==> src/rtl/elevator_scan_ctrl.sv <==
// ---------------------------------------------------------------------------
// elevator_scan_ctrl
//
// Clocked SCAN (collective) elevator controller. Floor calls are latched into
// a sticky pending mask, the car position is tracked from hoist arrival
// pulses, and calls are served in sweep order: the car keeps its direction
// while calls remain ahead of it. Each stop opens the door for DOOR_CYCLES
// cycles; an obstruction or a new call for the current floor restarts the
// dwell.
//
// Ports:
//   clk        in   system clock, rising edge
//   rst        in   asynchronous active-high reset
//   fr         in   floor request bits (level or 1-cycle pulse)
//   arrive     in   1-cycle pulse: car reached the adjacent floor
//   door_block in   door obstruction, holds the door open
//   state      out  FSM state: WAIT=00, DOOR=01, UP=10, DOWN=11
//   cur_floor  out  current car floor
//   pending    out  latched, unserved requests
//   door_open  out  high exactly while state==DOOR
//
// Handshake note: there is no valid/ready pair here. fr is sampled every
// cycle and is never back-pressured; arrive is a fire-and-forget pulse that
// is only acted on while moving (UP/DOWN).
// ---------------------------------------------------------------------------
module elevator_scan_ctrl #(
    parameter int N_FLOORS    = 8,
    parameter int FLOOR_W     = 3,
    parameter int DOOR_CYCLES = 4
) (
    input  logic                clk,
    input  logic                rst,
    input  logic [N_FLOORS-1:0] fr,
    input  logic                arrive,
    input  logic                door_block,
    output logic [1:0]          state,
    output logic [FLOOR_W-1:0]  cur_floor,
    output logic [N_FLOORS-1:0] pending,
    output logic                door_open
);

    typedef enum logic [1:0] {
        S_WAIT = 2'b00,
        S_DOOR = 2'b01,
        S_UP   = 2'b10,
        S_DOWN = 2'b11
    } state_t;

    localparam logic [FLOOR_W-1:0] TOP_FLOOR = FLOOR_W'(N_FLOORS - 1);
    localparam logic [FLOOR_W-1:0] BOT_FLOOR = '0;
    localparam logic [FLOOR_W-1:0] ONE_FLOOR = FLOOR_W'(1);
    localparam logic [7:0]         DOOR_LOAD = 8'(DOOR_CYCLES);

    state_t                r_state;
    logic [FLOOR_W-1:0]    r_floor;
    logic [N_FLOORS-1:0]   r_pending;
    logic [7:0]            r_timer;
    logic                  r_dir;      // 0 = up, 1 = down

    state_t                w_next_state;
    logic [FLOOR_W-1:0]    w_next_floor;
    logic [7:0]            w_next_timer;
    logic                  w_next_dir;
    logic [N_FLOORS-1:0]   w_req;
    logic [N_FLOORS-1:0]   w_clr;
    logic                  w_above;
    logic                  w_below;
    logic                  w_here;
    logic [FLOOR_W-1:0]    w_up_floor;
    logic [FLOOR_W-1:0]    w_dn_floor;

    function automatic logic any_above(input logic [N_FLOORS-1:0] v,
                                       input logic [FLOOR_W-1:0]  f);
        logic r;
        r = 1'b0;
        for (int i = 0; i < N_FLOORS; i++) begin
            if (i > int'(f) && v[i]) r = 1'b1;
        end
        return r;
    endfunction

    function automatic logic any_below(input logic [N_FLOORS-1:0] v,
                                       input logic [FLOOR_W-1:0]  f);
        logic r;
        r = 1'b0;
        for (int i = 0; i < N_FLOORS; i++) begin
            if (i < int'(f) && v[i]) r = 1'b1;
        end
        return r;
    endfunction

    // Same-cycle requests count, so a call arriving with arrive is a stop.
    assign w_req      = r_pending | fr;
    assign w_above    = any_above(w_req, r_floor);
    assign w_below    = any_below(w_req, r_floor);
    assign w_here     = w_req[r_floor];
    assign w_up_floor = r_floor + ONE_FLOOR;
    assign w_dn_floor = r_floor - ONE_FLOOR;

    always_comb begin
        w_next_state = r_state;
        w_next_floor = r_floor;
        w_next_timer = r_timer;
        w_next_dir   = r_dir;
        case (r_state)
            S_WAIT: begin
                if (w_here) begin
                    w_next_state = S_DOOR;
                    w_next_timer = DOOR_LOAD;
                end else if ((!r_dir && w_above) || (r_dir && !w_below && w_above)) begin
                    w_next_state = S_UP;
                    w_next_dir   = 1'b0;
                end else if (w_below) begin
                    w_next_state = S_DOWN;
                    w_next_dir   = 1'b1;
                end
            end
            S_UP: begin
                if (arrive) begin
                    if (r_floor == TOP_FLOOR) begin
                        // Top floor: no wrap, stop moving.
                        w_next_state = S_WAIT;
                    end else begin
                        w_next_floor = w_up_floor;
                        if (w_req[w_up_floor]) begin
                            w_next_state = S_DOOR;
                            w_next_timer = DOOR_LOAD;
                        end else if (!any_above(w_req, w_up_floor)) begin
                            w_next_state = S_WAIT;
                        end
                    end
                end
            end
            S_DOWN: begin
                if (arrive) begin
                    if (r_floor == BOT_FLOOR) begin
                        w_next_state = S_WAIT;
                    end else begin
                        w_next_floor = w_dn_floor;
                        if (w_req[w_dn_floor]) begin
                            w_next_state = S_DOOR;
                            w_next_timer = DOOR_LOAD;
                        end else if (!any_below(w_req, w_dn_floor)) begin
                            w_next_state = S_WAIT;
                        end
                    end
                end
            end
            S_DOOR: begin
                if (door_block || fr[r_floor]) begin
                    w_next_timer = DOOR_LOAD;
                end else if (r_timer <= 8'd1) begin
                    w_next_state = S_WAIT;
                    w_next_timer = 8'd0;
                end else begin
                    w_next_timer = r_timer - 8'd1;
                end
            end
            default: begin
                w_next_state = S_WAIT;
            end
        endcase
    end

    // The floor being served (entered or held in DOOR) is never left pending.
    always_comb begin
        w_clr = '0;
        if (w_next_state == S_DOOR) w_clr[w_next_floor] = 1'b1;
    end

    always_ff @(posedge clk or posedge rst) begin
        if (rst) begin
            r_state   <= S_WAIT;
            r_floor   <= '0;
            r_pending <= '0;
            r_timer   <= 8'd0;
            r_dir     <= 1'b0;
        end else begin
            r_state   <= w_next_state;
            r_floor   <= w_next_floor;
            r_pending <= (r_pending | fr) & ~w_clr;
            r_timer   <= w_next_timer;
            r_dir     <= w_next_dir;
        end
    end

    assign state     = r_state;
    assign cur_floor = r_floor;
    assign pending   = r_pending;
    assign door_open = (r_state == S_DOOR);

endmodule

==> config.mk <==
export PLATFORM = asap7
export DESIGN_NAME = elevator_scan_ctrl
export DESIGN_NICKNAME = d
export VERILOG_FILES = /design/src/rtl/elevator_scan_ctrl.sv
export SDC_FILE = /design/constraint.sdc
export NUM_CORES = 1
export LEC_CHECK = 0
export BUFFER_PORTS_ARGS = -buffer_cell BUFx2_ASAP7_75t_R
export CORE_MARGIN = 1.5
export CORE_UTILIZATION = 29
export CORNER = BC
export DETAILED_ROUTE_END_ITERATION = 12
export PLACE_DENSITY = 0.45
export SYNTH_ARGS = -nofsm -noshare
export SYNTH_HDL_FRONTEND = slang
export SYNTH_SLANG_ARGS = --single-unit
==> constraint.sdc <==
# times in ps, capacitances in fF
create_clock -name clk -period 600 [get_ports clk]
set_input_delay 90 -clock clk [delete_from_list [all_inputs] [get_ports clk]]
set_output_delay 90 -clock clk [all_outputs]
set_load 2 [all_outputs]
==> results.json, run 1 <==
{
  "slew_headroom": 0.473,
  "vias_per_cell": 7.02,
  "grt-ovfl-total": 0,
  "hold_slack_ps": 42.4,
  "async_flop_share": 1.00,
  "layout.cells.non_filler": 367,
  "die_x_um": 13.3,
  "grt_pass1_wl_um": 1220,
  "grt_use_m4": 0.0104,
  "m3_usage": 0.100,
  "fin_crit_sh": 0.647,
  "area_delta_synth_final_pct": 12.7,
  "ant_nets": 0,
  "drive_above_1_share": 0.297,
  "yosysTopAreaCellShare": 0.270,
  "clk_latency_ps": 37,
  "syn_inst": 257,
  "portBuffers": 25,
  "cts_setup_buffers": 0,
  "yosys.area.top_type": "DFFASRHQNx1",
  "rows": 37,
  "cts-root-buf": "BUFx2",
  "reg2reg_slack_ps": 212,
  "gp_congestion": 0.546,
  "use_m2": 0.129,
  "first_pass_iters": 4,
  "design_area_sq_um": 34.8,
  "grt_busiest_layer": "M2",
  "synth_warnings": 1,
  "worst_pin_slew_ps": 169,
  "power.total_mw": 0.237,
  "cp-endpoint": "pending[4]",
  "hold_viol": 0,
  "wl_per_cell_um": 2.11,
  "initial_core_util": 0.301,
  "ys_seq_elements": 22,
  "synth_flop_cell": "DFFASRHQNx1",
  "maxCapViolCount": 0,
  "critPathLaunchType": "flip-flop",
  "die_h_um": 13.3,
  "slew_violations": 0,
  "power.leakage_nw": 20.4,
  "ioPinCount": 26,
  "grt_pass1_vias": 2321,
  "worstSetupPathType": "reg -> reg",
  "antenna_cells": 0,
  "synth_compound_area_frac": 0.353,
  "fin_setup_tns_ps": 0,
  "crit_chain": "INVx1 -> OR3x1 -> OA211x2 -> OAI22x1 -> AND2x2 -> OA211x2 -> AOI221x1 -> INVx4 -> OA31x2",
  "hpwl_um": 606,
  "clock_path_buffers": 2,
  "remaining_drc_errors": 0,
  "crit_path_start": "cur_floor[0]",
  "cts_tree": "done",
  "slowest_delay_ps": 115,
  "power.density_nw_per_um2": 6820,
  "cts_made_buffers": 3,
  "dr.first_iter.drc_count": 129,
  "cp_common_cell": "OA211x2",
  "synth-adder-area-share": 0,
  "critPathCaptureType": "flip-flop",
  "drt-m2-wl_um": 330,
  "rr_startpoint": "cur_floor[0]",
  "synth_area_leaders": "DFFASRHQNx1 (27%), AO21x1 (7.4%), NAND2x1 (5.7%), INVx1 (5.2%), OR3x1 (4.5%)",
  "hold_path.class": "reg -> reg",
  "dr_wl_m4_um": 62,
  "grt_util_all_layers": 0.0521,
  "arrival_ps": 414,
  "synth_comb_area_leader": "compound AO/OA/AOI/OAI gates",
  "htreeDepth": 1,
  "skew_ps": 4.17,
  "max_freq_mhz": 2580,
  "fin_nets": 306,
  "cts_resized": 0,
  "dr_total_vias": 2576,
  "syn-cell-area_sq_um": 30.9,
  "rsz0062_at_grt": "no",
  "synthSimpleGateAreaFrac": 0.269,
  "worstRegToRegCells": 9,
  "grt_start_max_net_pins": 31,
  "synth_xor_xnor_area_share": 0.00519,
  "dp.cells": 363,
  "syn-mean-instance-area_sq_um": 0.120,
  "wl_m3_um": 359,
  "status": "complete, no violations",
  "wl_um": 773,
  "worst-path-max-fanout": 30,
  "ys_seq_area_frac": 0.270,
  "cts.sinks": 22,
  "cts_hold_buffers": 0,
  "r2r-end": "pending[4]",
  "synth.distinct_cells": 38,
  "fin_crit_ps": 388,
  "clk_pin_slew_worst_paths_ps": 28,
  "dieArea_sq_um": 177,
  "required_ps": 626,
  "place_area_sq_um": 34.5,
  "core_sq_um": 102,
  "setup_viol": 0,
  "ir_worst_vdd_v": 0.00137,
  "crit_slowest_cell": "DFFASRHQNx1"
}
## logic make-up (layout without fill, tap and decap cells)
| kind of cell | count (synthesis) | after routing |
|---|---|---|
| AOI/OAI and AO/OA | 89 | 89 |
| xor gates and xnor gates | 1 | 1 |
| other | 1 | 22 |
| DFF | 22 | 22 |
| buffers and inverters | 55 | 70 |
| and+or+nand+nor | 89 | 89 |
## cells in the final DEF, fill, tap and decap left out, types with 2 or more instances in the layout
master       count
AO32x1           6
OAI21x1          7
AO21x1          26
DFFASRHQNx1     22
AOI21x1          5
AO221x1          3
OR4x1            9
AOI221x1         2
AND3x1          13
OA211x2         11
AO22x1           2
TIEHIx1         22
OR2x2            3
AND4x1           3
NOR2x1           6
AO31x2           2
OAI22x1          2
INVx1           37
OA31x2           6
AOI22x1          3
NAND2x1         20
BUFx2           28
OA22x2           2
OR3x1           16
OA21x2          10
AND2x2          14
INVx2            3
## worst min path at each step
stage                    start  slack, ps    endpoint  cells after the start
finish              pending[7]         42  pending[7]                      1
global route        pending[7]         44  pending[7]                      1
CTS                 pending[7]         43  pending[7]                      1
detailed placement       r_dir         43       r_dir                      1
global placement         r_dir         43       r_dir                      1
floorplan           pending[7]         41  pending[7]                      1
## synthesized netlist by cell type, types with 3 or more instances
master	n
NOR2x1	6
AO21x1	26
BUFx3	6
OR2x2	3
AND4x1	3
OR4x1	9
AOI21x1	5
NAND2x1	20
DFFASRHQNx1	22
AOI22x1	3
INVx1	37
AO32x1	6
OA31x2	6
AND2x2	14
OAI21x1	7
AND3x1	13
OA211x2	11
OR3x1	16
AO221x1	3
OA21x2	10
INVx2	3
BUFx2	6
## per-stage QoR
step	utilization	setup WS (ps)
finish	0.340	212
global route	0.340	196
floorplan	-	326
global placement	0.337	221
detailed placement	0.337	219
CTS	0.340	215
## report_power, final
part           switching (mW)  leakage, nW  internal [mW]
combinational          0.0762         17.7         0.0585
sequential             0.0193         2.50         0.0578
clock                  0.0178        0.179        0.00780
## per-layer routing
metal / share of wire / vias up
M4: 0.080 / 21
M6: 0 / 0
M7: 0 / -
M1: - / 972
M5: 0.026 / 2
M2: 0.43 / 1424
M3: 0.46 / 157
## critical path: cells and delay by family (launching register included)
family | cells | cell delay (ps)
AO/OA/AOI/OAI | 5 | 113
AND/OR/NAND/NOR | 2 | 57
buffers and inverters | 2 | 85
flip-flops | 1 | 115
## registers in the layout, summed over array words and instances, names as in the netlist
register and cells:
cur_floor 3, state 2, r_timer 8, r_dir 1, pending 8
## cell type report
cell class,count,area (sq um)
tie cells,22,0.962
clock buffers,3,0.219
flip-flops and latches,22,8.34
fillers,524,67.7
repair buffers,25,1.82
inverters,41,1.88
well taps,74,2.16
multi-input cells,179,19.4
clock inverters,1,0.0729
Power figures use the tool's default switching activity.
==> run 2, diff against run 1 <==
--- a/config.mk
+++ b/config.mk
@@ -10,7 +10,7 @@
 export CORE_UTILIZATION = 29
 export CORNER = BC
 export DETAILED_ROUTE_END_ITERATION = 12
-export PLACE_DENSITY = 0.45
+export PLACE_DENSITY = 0.47
 export SYNTH_ARGS = -nofsm -noshare
 export SYNTH_HDL_FRONTEND = slang
 export SYNTH_SLANG_ARGS = --single-unit
==> constraint.sdc (replaced) <==
# times in ps, capacitances in fF
create_clock -name clk -period 325 [get_ports clk]
set_input_delay 48.75 -clock clk [delete_from_list [all_inputs] [get_ports clk]]
set_output_delay 48.75 -clock clk [all_outputs]
set_load 2 [all_outputs]
==> results.json, run 2 (synthesis results as in run 1) <==
{
  "status": "complete, no violations",
  "path_depth": 9,
  "slowest_delay_ps": 49,
  "power.leakage_nw": 21.4,
  "hold_viol": 0,
  "worstSetupPathType": "reg -> reg",
  "initial_core_util": 0.301,
  "crit_chain": "BUFx3 -> OR2x2 -> OR3x1 -> OA211x2 -> AO32x1 -> AO32x1 -> AOI21x1 -> OA21x2 -> OA22x2",
  "rr_startpoint": "cur_floor[0]",
  "portBuffers": 25,
  "cp_common_cell": "AO32x1",
  "die_x_um": 13.3,
  "cts-root-buf": "BUFx2",
  "htreeDepth": 1,
  "hold_path.class": "in -> reg",
  "core_sq_um": 102,
  "grt_start_max_net_pins": 23,
  "clockPowerShare": 0.095,
  "whs_path_depth": 3,
  "first_pass_iters": 4,
  "grt-ovfl-total": 0,
  "critPathCaptureType": "flip-flop",
  "critPathLaunchType": "flip-flop",
  "vias_per_cell": 6.96,
  "place_area_sq_um": 35.1,
  "r2r-end": "r_timer[6]",
  "ioPinCount": 26,
  "worstHoldStart": "fr[7]",
  "fin_setup_tns_ps": 0,
  "die_h_um": 13.3,
  "gp_congestion": 0.556,
  "fill_cells": 545,
  "switching_power_mw": 0.207,
  "cts_tree": "done",
  "remaining_drc_errors": 0,
  "drive_above_1_share": 0.309,
  "cts.sinks": 22,
  "wl_per_cell_um": 2.09,
  "maxCapViolCount": 0,
  "antenna_cells": 0,
  "power.density_nw_per_um2": 12300,
  "dr.first_iter.drc_count": 57,
  "fin_nets": 312,
  "dr_total_vias": 2589,
  "cts_hold_buffers": 0,
  "dr_wl_m4_um": 56,
  "crit_path_start": "cur_floor[0]",
  "fin_crit_ps": 292,
  "grt_util_all_layers": 0.0529,
  "area_delta_synth_final_pct": 14.4,
  "worst-path-max-fanout": 20,
  "rsz0062_at_grt": "no",
  "ir_worst_vdd_v": 0.00252,
  "layout_common_cells": "INVx1 (37), BUFx2 (28), AO21x1 (26), DFFASRHQNx1 (22), TIEHIx1 (22)",
  "cts_resized": 0,
  "crit_slowest_cell": "DFFASRHQNx1",
  "critPathBufInv": 1,
  "setup_viol": 0,
  "hold_end": "pending[7]",
  "clk_latency_ps": 35,
  "fin_crit_sh": 0.899,
  "rows": 37,
  "clk_pin_slew_worst_paths_ps": 24,
  "p_seq_frac": 0.304,
  "slew_headroom": 0.584,
  "cts_made_buffers": 3,
  "grt_pass1_vias": 2314,
  "worst_pin_slew_ps": 133,
  "wl_um": 779,
  "max_freq_mhz": 3420,
  "clock_path_buffers": 2,
  "reg2reg_slack_ps": 33,
  "power.total_mw": 0.436,
  "worstRegToRegCells": 9,
  "hpwl_um": 629,
  "dieArea_sq_um": 177,
  "cts_setup_buffers": 0,
  "grt_pass1_wl_um": 1230,
  "p_sw_frac": 0.474,
  "internal_power_mw": 0.230,
  "wl_m3_um": 361,
  "drt-m2-wl_um": 336,
  "comb_power_share": 0.601,
  "design_area_sq_um": 35.3,
  "skew_ps": 3.09,
  "crit_family": "compound AO/OA/AOI/OAI gates",
  "ant_nets": 0,
  "final_common_cell": "INVx1",
  "slew_violations": 0,
  "required_ps": 348,
  "arrival_ps": 315
}
-- run 2: final cells by class --
type / instances / area [sq um] / share of cell area
sequential: 22 / 8.34 / 0.236
clock buffer: 3 / 0.219 / 0.00619
tap: 74 / 2.16 / 0.0611
timing repair buffer: 31 / 2.41 / 0.0681
inverter: 41 / 1.88 / 0.0532
tie: 22 / 0.962 / 0.0272
multi-input combinational: 179 / 19.4 / 0.548
-- run 2: worst max path at each step --
stage	to	slack [ps]
2_1_floorplan	pending[5]	65
3_3_place_gp	r_timer[6]	41
3_5_place_dp	r_timer[6]	40
4_1_cts	r_timer[6]	37
5_1_grt	r_timer[6]	27
6_report	r_timer[6]	33
-- run 2: worst min-delay path: stages --
cell     delay [ps]
BUFx2            12
INVx1            10
AOI22x1           9
-- run 2: power groups by stage --
| stage | clock (mW) | sequential [mW] | combinational [mW] |
|---|---|---|---|
| 3_3_place_gp | 0 | 0.135 | 0.264 |
| 4_1_cts | 0.0442 | 0.132 | 0.263 |
| 3_5_place_dp | 0 | 0.135 | 0.263 |
| 5_1_grt | 0.0471 | 0.135 | 0.275 |
| 2_1_floorplan | 0 | 0.126 | 0.234 |
| 6_report | 0.0416 | 0.132 | 0.262 |
-- run 2: metal layers --
metal	global-route usage	vias up	part of all wire
M7	0	-	0
M6	0	0	0
M5	0.0175	0	0.032
M4	0.00555	23	0.072
M3	0.102	154	0.46
M2	0.131	1429	0.43
M1	-	983	-
-- run 2: stage by stage --
step	cells	hold slack (ps)	util	setup WS, ps
2_1_floorplan	278	40.8	-	65.0
3_3_place_gp	369	43.5	0.343	41.2
3_5_place_dp	369	43.0	0.343	40.3
4_1_cts	372	29.8	0.345	37.3
5_1_grt	372	30.3	0.345	26.7
6_report	372	31.3	0.345	32.9
==> run 3, diff against run 2 <==
--- a/config.mk
+++ b/config.mk
@@ -6,11 +6,13 @@
 export NUM_CORES = 1
 export LEC_CHECK = 0
 export BUFFER_PORTS_ARGS = -buffer_cell BUFx2_ASAP7_75t_R
+export CORE_ASPECT_RATIO = 1.1
 export CORE_MARGIN = 1.5
 export CORE_UTILIZATION = 29
 export CORNER = BC
 export DETAILED_ROUTE_END_ITERATION = 12
 export PLACE_DENSITY = 0.47
+export RECOVER_POWER = 50
 export SYNTH_ARGS = -nofsm -noshare
 export SYNTH_HDL_FRONTEND = slang
 export SYNTH_SLANG_ARGS = --single-unit
==> constraint.sdc (replaced) <==
# times in ps, capacitances in fF
create_clock -name clk -period 245 [get_ports clk]
set_input_delay 36.75 -clock clk [delete_from_list [all_inputs] [get_ports clk]]
set_output_delay 36.75 -clock clk [all_outputs]
set_load 2 [all_outputs]
==> results.json, run 3 (synthesis results as in run 1) <==
{
  "comb_power_share": 0.650,
  "max_freq_mhz": 3780,
  "cts.sinks": 22,
  "critPathLaunchType": "flip-flop",
  "dieArea_sq_um": 178,
  "power.density_nw_per_um2": 17200,
  "die_h_um": 13.8,
  "critPathBufInv": 1,
  "p_seq_frac": 0.240,
  "crit_family": "compound AO/OA/AOI/OAI gates",
  "htreeDepth": 1,
  "ir_worst_vdd_v": 0.00508,
  "crit_chain": "BUFx6f -> OR4x1 -> OA211x2 -> AO32x1 -> AO32x1 -> AOI21x1 -> OA21x2 -> OA22x2",
  "fin_nets": 358,
  "vias_per_cell": 6.61,
  "power.total_mw": 0.690,
  "cts_tree": "done",
  "post-place-ws_ps": -17.4,
  "fill_cells": 557,
  "clockPowerShare": 0.110,
  "ioPinCount": 26,
  "cts_hold_buffers": 0,
  "critPathCaptureType": "flip-flop",
  "layout.cells.non_filler": 423,
  "place_area_sq_um": 38.9,
  "portBuffers": 25,
  "dp.cells": 412,
  "grt_pass1_vias": 2534,
  "switching_power_mw": 0.298,
  "worst-path-max-fanout": 8,
  "area_delta_synth_final_pct": 29.9,
  "clk_latency_ps": 37,
  "maxCapViolCount": 0,
  "required_ps": 269,
  "reg2reg_slack_ps": -20,
  "clock_path_buffers": 2,
  "die_x_um": 12.8,
  "clk_pin_slew_worst_paths_ps": 28,
  "drive_above_1_share": 0.409,
  "p_sw_frac": 0.433,
  "grt_start_max_net_pins": 23,
  "hold_path.class": "in -> reg",
  "skew_ps": 4.20,
  "violations": "setup timing",
  "layout_common_cells": "BUFx3 (42), INVx1 (35), BUFx2 (29), AO21x1 (26)",
  "fin_crit_ps": 265,
  "antenna_cells": 0,
  "setup_viol": 18,
  "cts_made_buffers": 3,
  "wl_per_cell_um": 1.94,
  "power.leakage_nw": 27.9,
  "design_area_sq_um": 40.1,
  "grt-ovfl-total": 0,
  "wl_m3_um": 408,
  "grt_pass1_wl_um": 1280,
  "crit_slowest_cell": "DFFASRHQNx1",
  "slowest_delay_ps": 63,
  "slew_violations": 0,
  "final_common_cell": "BUFx3",
  "dr_total_vias": 2794,
  "arrival_ps": 289,
  "cp_common_cell": "AO32x1",
  "rows": 39,
  "drt-m2-wl_um": 341,
  "hold_viol": 0,
  "core_sq_um": 103,
  "fin_crit_sh": 1.08,
  "gp_congestion": 0.540,
  "status": "finished with violations",
  "cts-root-buf": "BUFx2",
  "setup_slack_ps": -19.7,
  "slew_headroom": 0.553,
  "dr_wl_m4_um": 47,
  "internal_power_mw": 0.391,
  "wl_um": 821,
  "first_pass_iters": 2,
  "hpwl_um": 658,
  "initial_core_util": 0.299,
  "worstSetupPathType": "reg -> reg",
  "rsz0062_at_grt": "yes",
  "remaining_drc_errors": 0,
  "ant_nets": 0,
  "dr.first_iter.drc_count": 116,
  "grt_util_all_layers": 0.0550,
  "worst_pin_slew_ps": 143
}
run 3: cell type report:
type	instances	area, sq um	share of cell area
clock buffer	4	0.394	0.00981
inverter	41	1.91	0.0476
timing repair buffer	76	6.74	0.168
tap	78	2.27	0.0567
tie	22	0.962	0.0240
multi-input combinational	180	19.5	0.486
sequential	22	8.34	0.208
run 3: metrics by stage:
stage	util	TNS, ps	hold slack (ps)
6_report	0.388	-258	23.7
5_1_grt	0.388	-354	22.6
4_1_cts	0.385	-238	21.8
3_5_place_dp	0.376	-205	42.3
3_3_place_gp	0.376	-212	42.3
2_1_floorplan	-	-83.2	40.8
run 3: worst reg2reg max path, delay by kind of cell, from the launching register on:
family                 cells  stage delay (ps)
buffers and inverters      1               24
AND/OR/NAND/NOR            1               26
flip-flops                 1               63
AO/OA/AOI/OAI              6              142
run 3: path summary, 6_finish.rpt:
path	startpoint	cells after the start	end
setup / recovery	cur_floor[0]	8	r_timer[6]
hold / removal	fr[7]	4	pending[7]
setup reg to reg	cur_floor[0]	8	r_timer[6]
hold reg to reg	pending[7]	1	pending[7]
max in group asynchronous	rst	2	r_dir
min in group asynchronous	rst	2	cur_floor[1]
run 3: power by group through the flow:
stage	clock network [mW]	registers [mW]	logic (mW)
floorplan	0	0.168	0.313
global placement	0	0.168	0.432
detailed placement	0	0.169	0.431
global route	0.0827	0.168	0.467
finish	0.0762	0.165	0.448
CTS	0.0790	0.165	0.441
run 3: metal layers:
| metal | global-route usage | share of wire | vias to the layer above |
|---|---|---|---|
| M1 | - | - | 1078 |
| M2 | 0.133 | 0.42 | 1554 |
| M3 | 0.110 | 0.50 | 141 |
| M4 | 0.00582 | 0.057 | 21 |
| M5 | 0.0172 | 0.029 | 0 |
| M6 | 0 | 0 | 0 |
| M7 | 0 | 0 | - |
run 3: repair_timing:
action,in CTS,in global routing
setup buffers,3,2
pin swaps,3,10
gates cloned,2,0
setup endpoints to repair,17,18
gates resized for setup,3,1
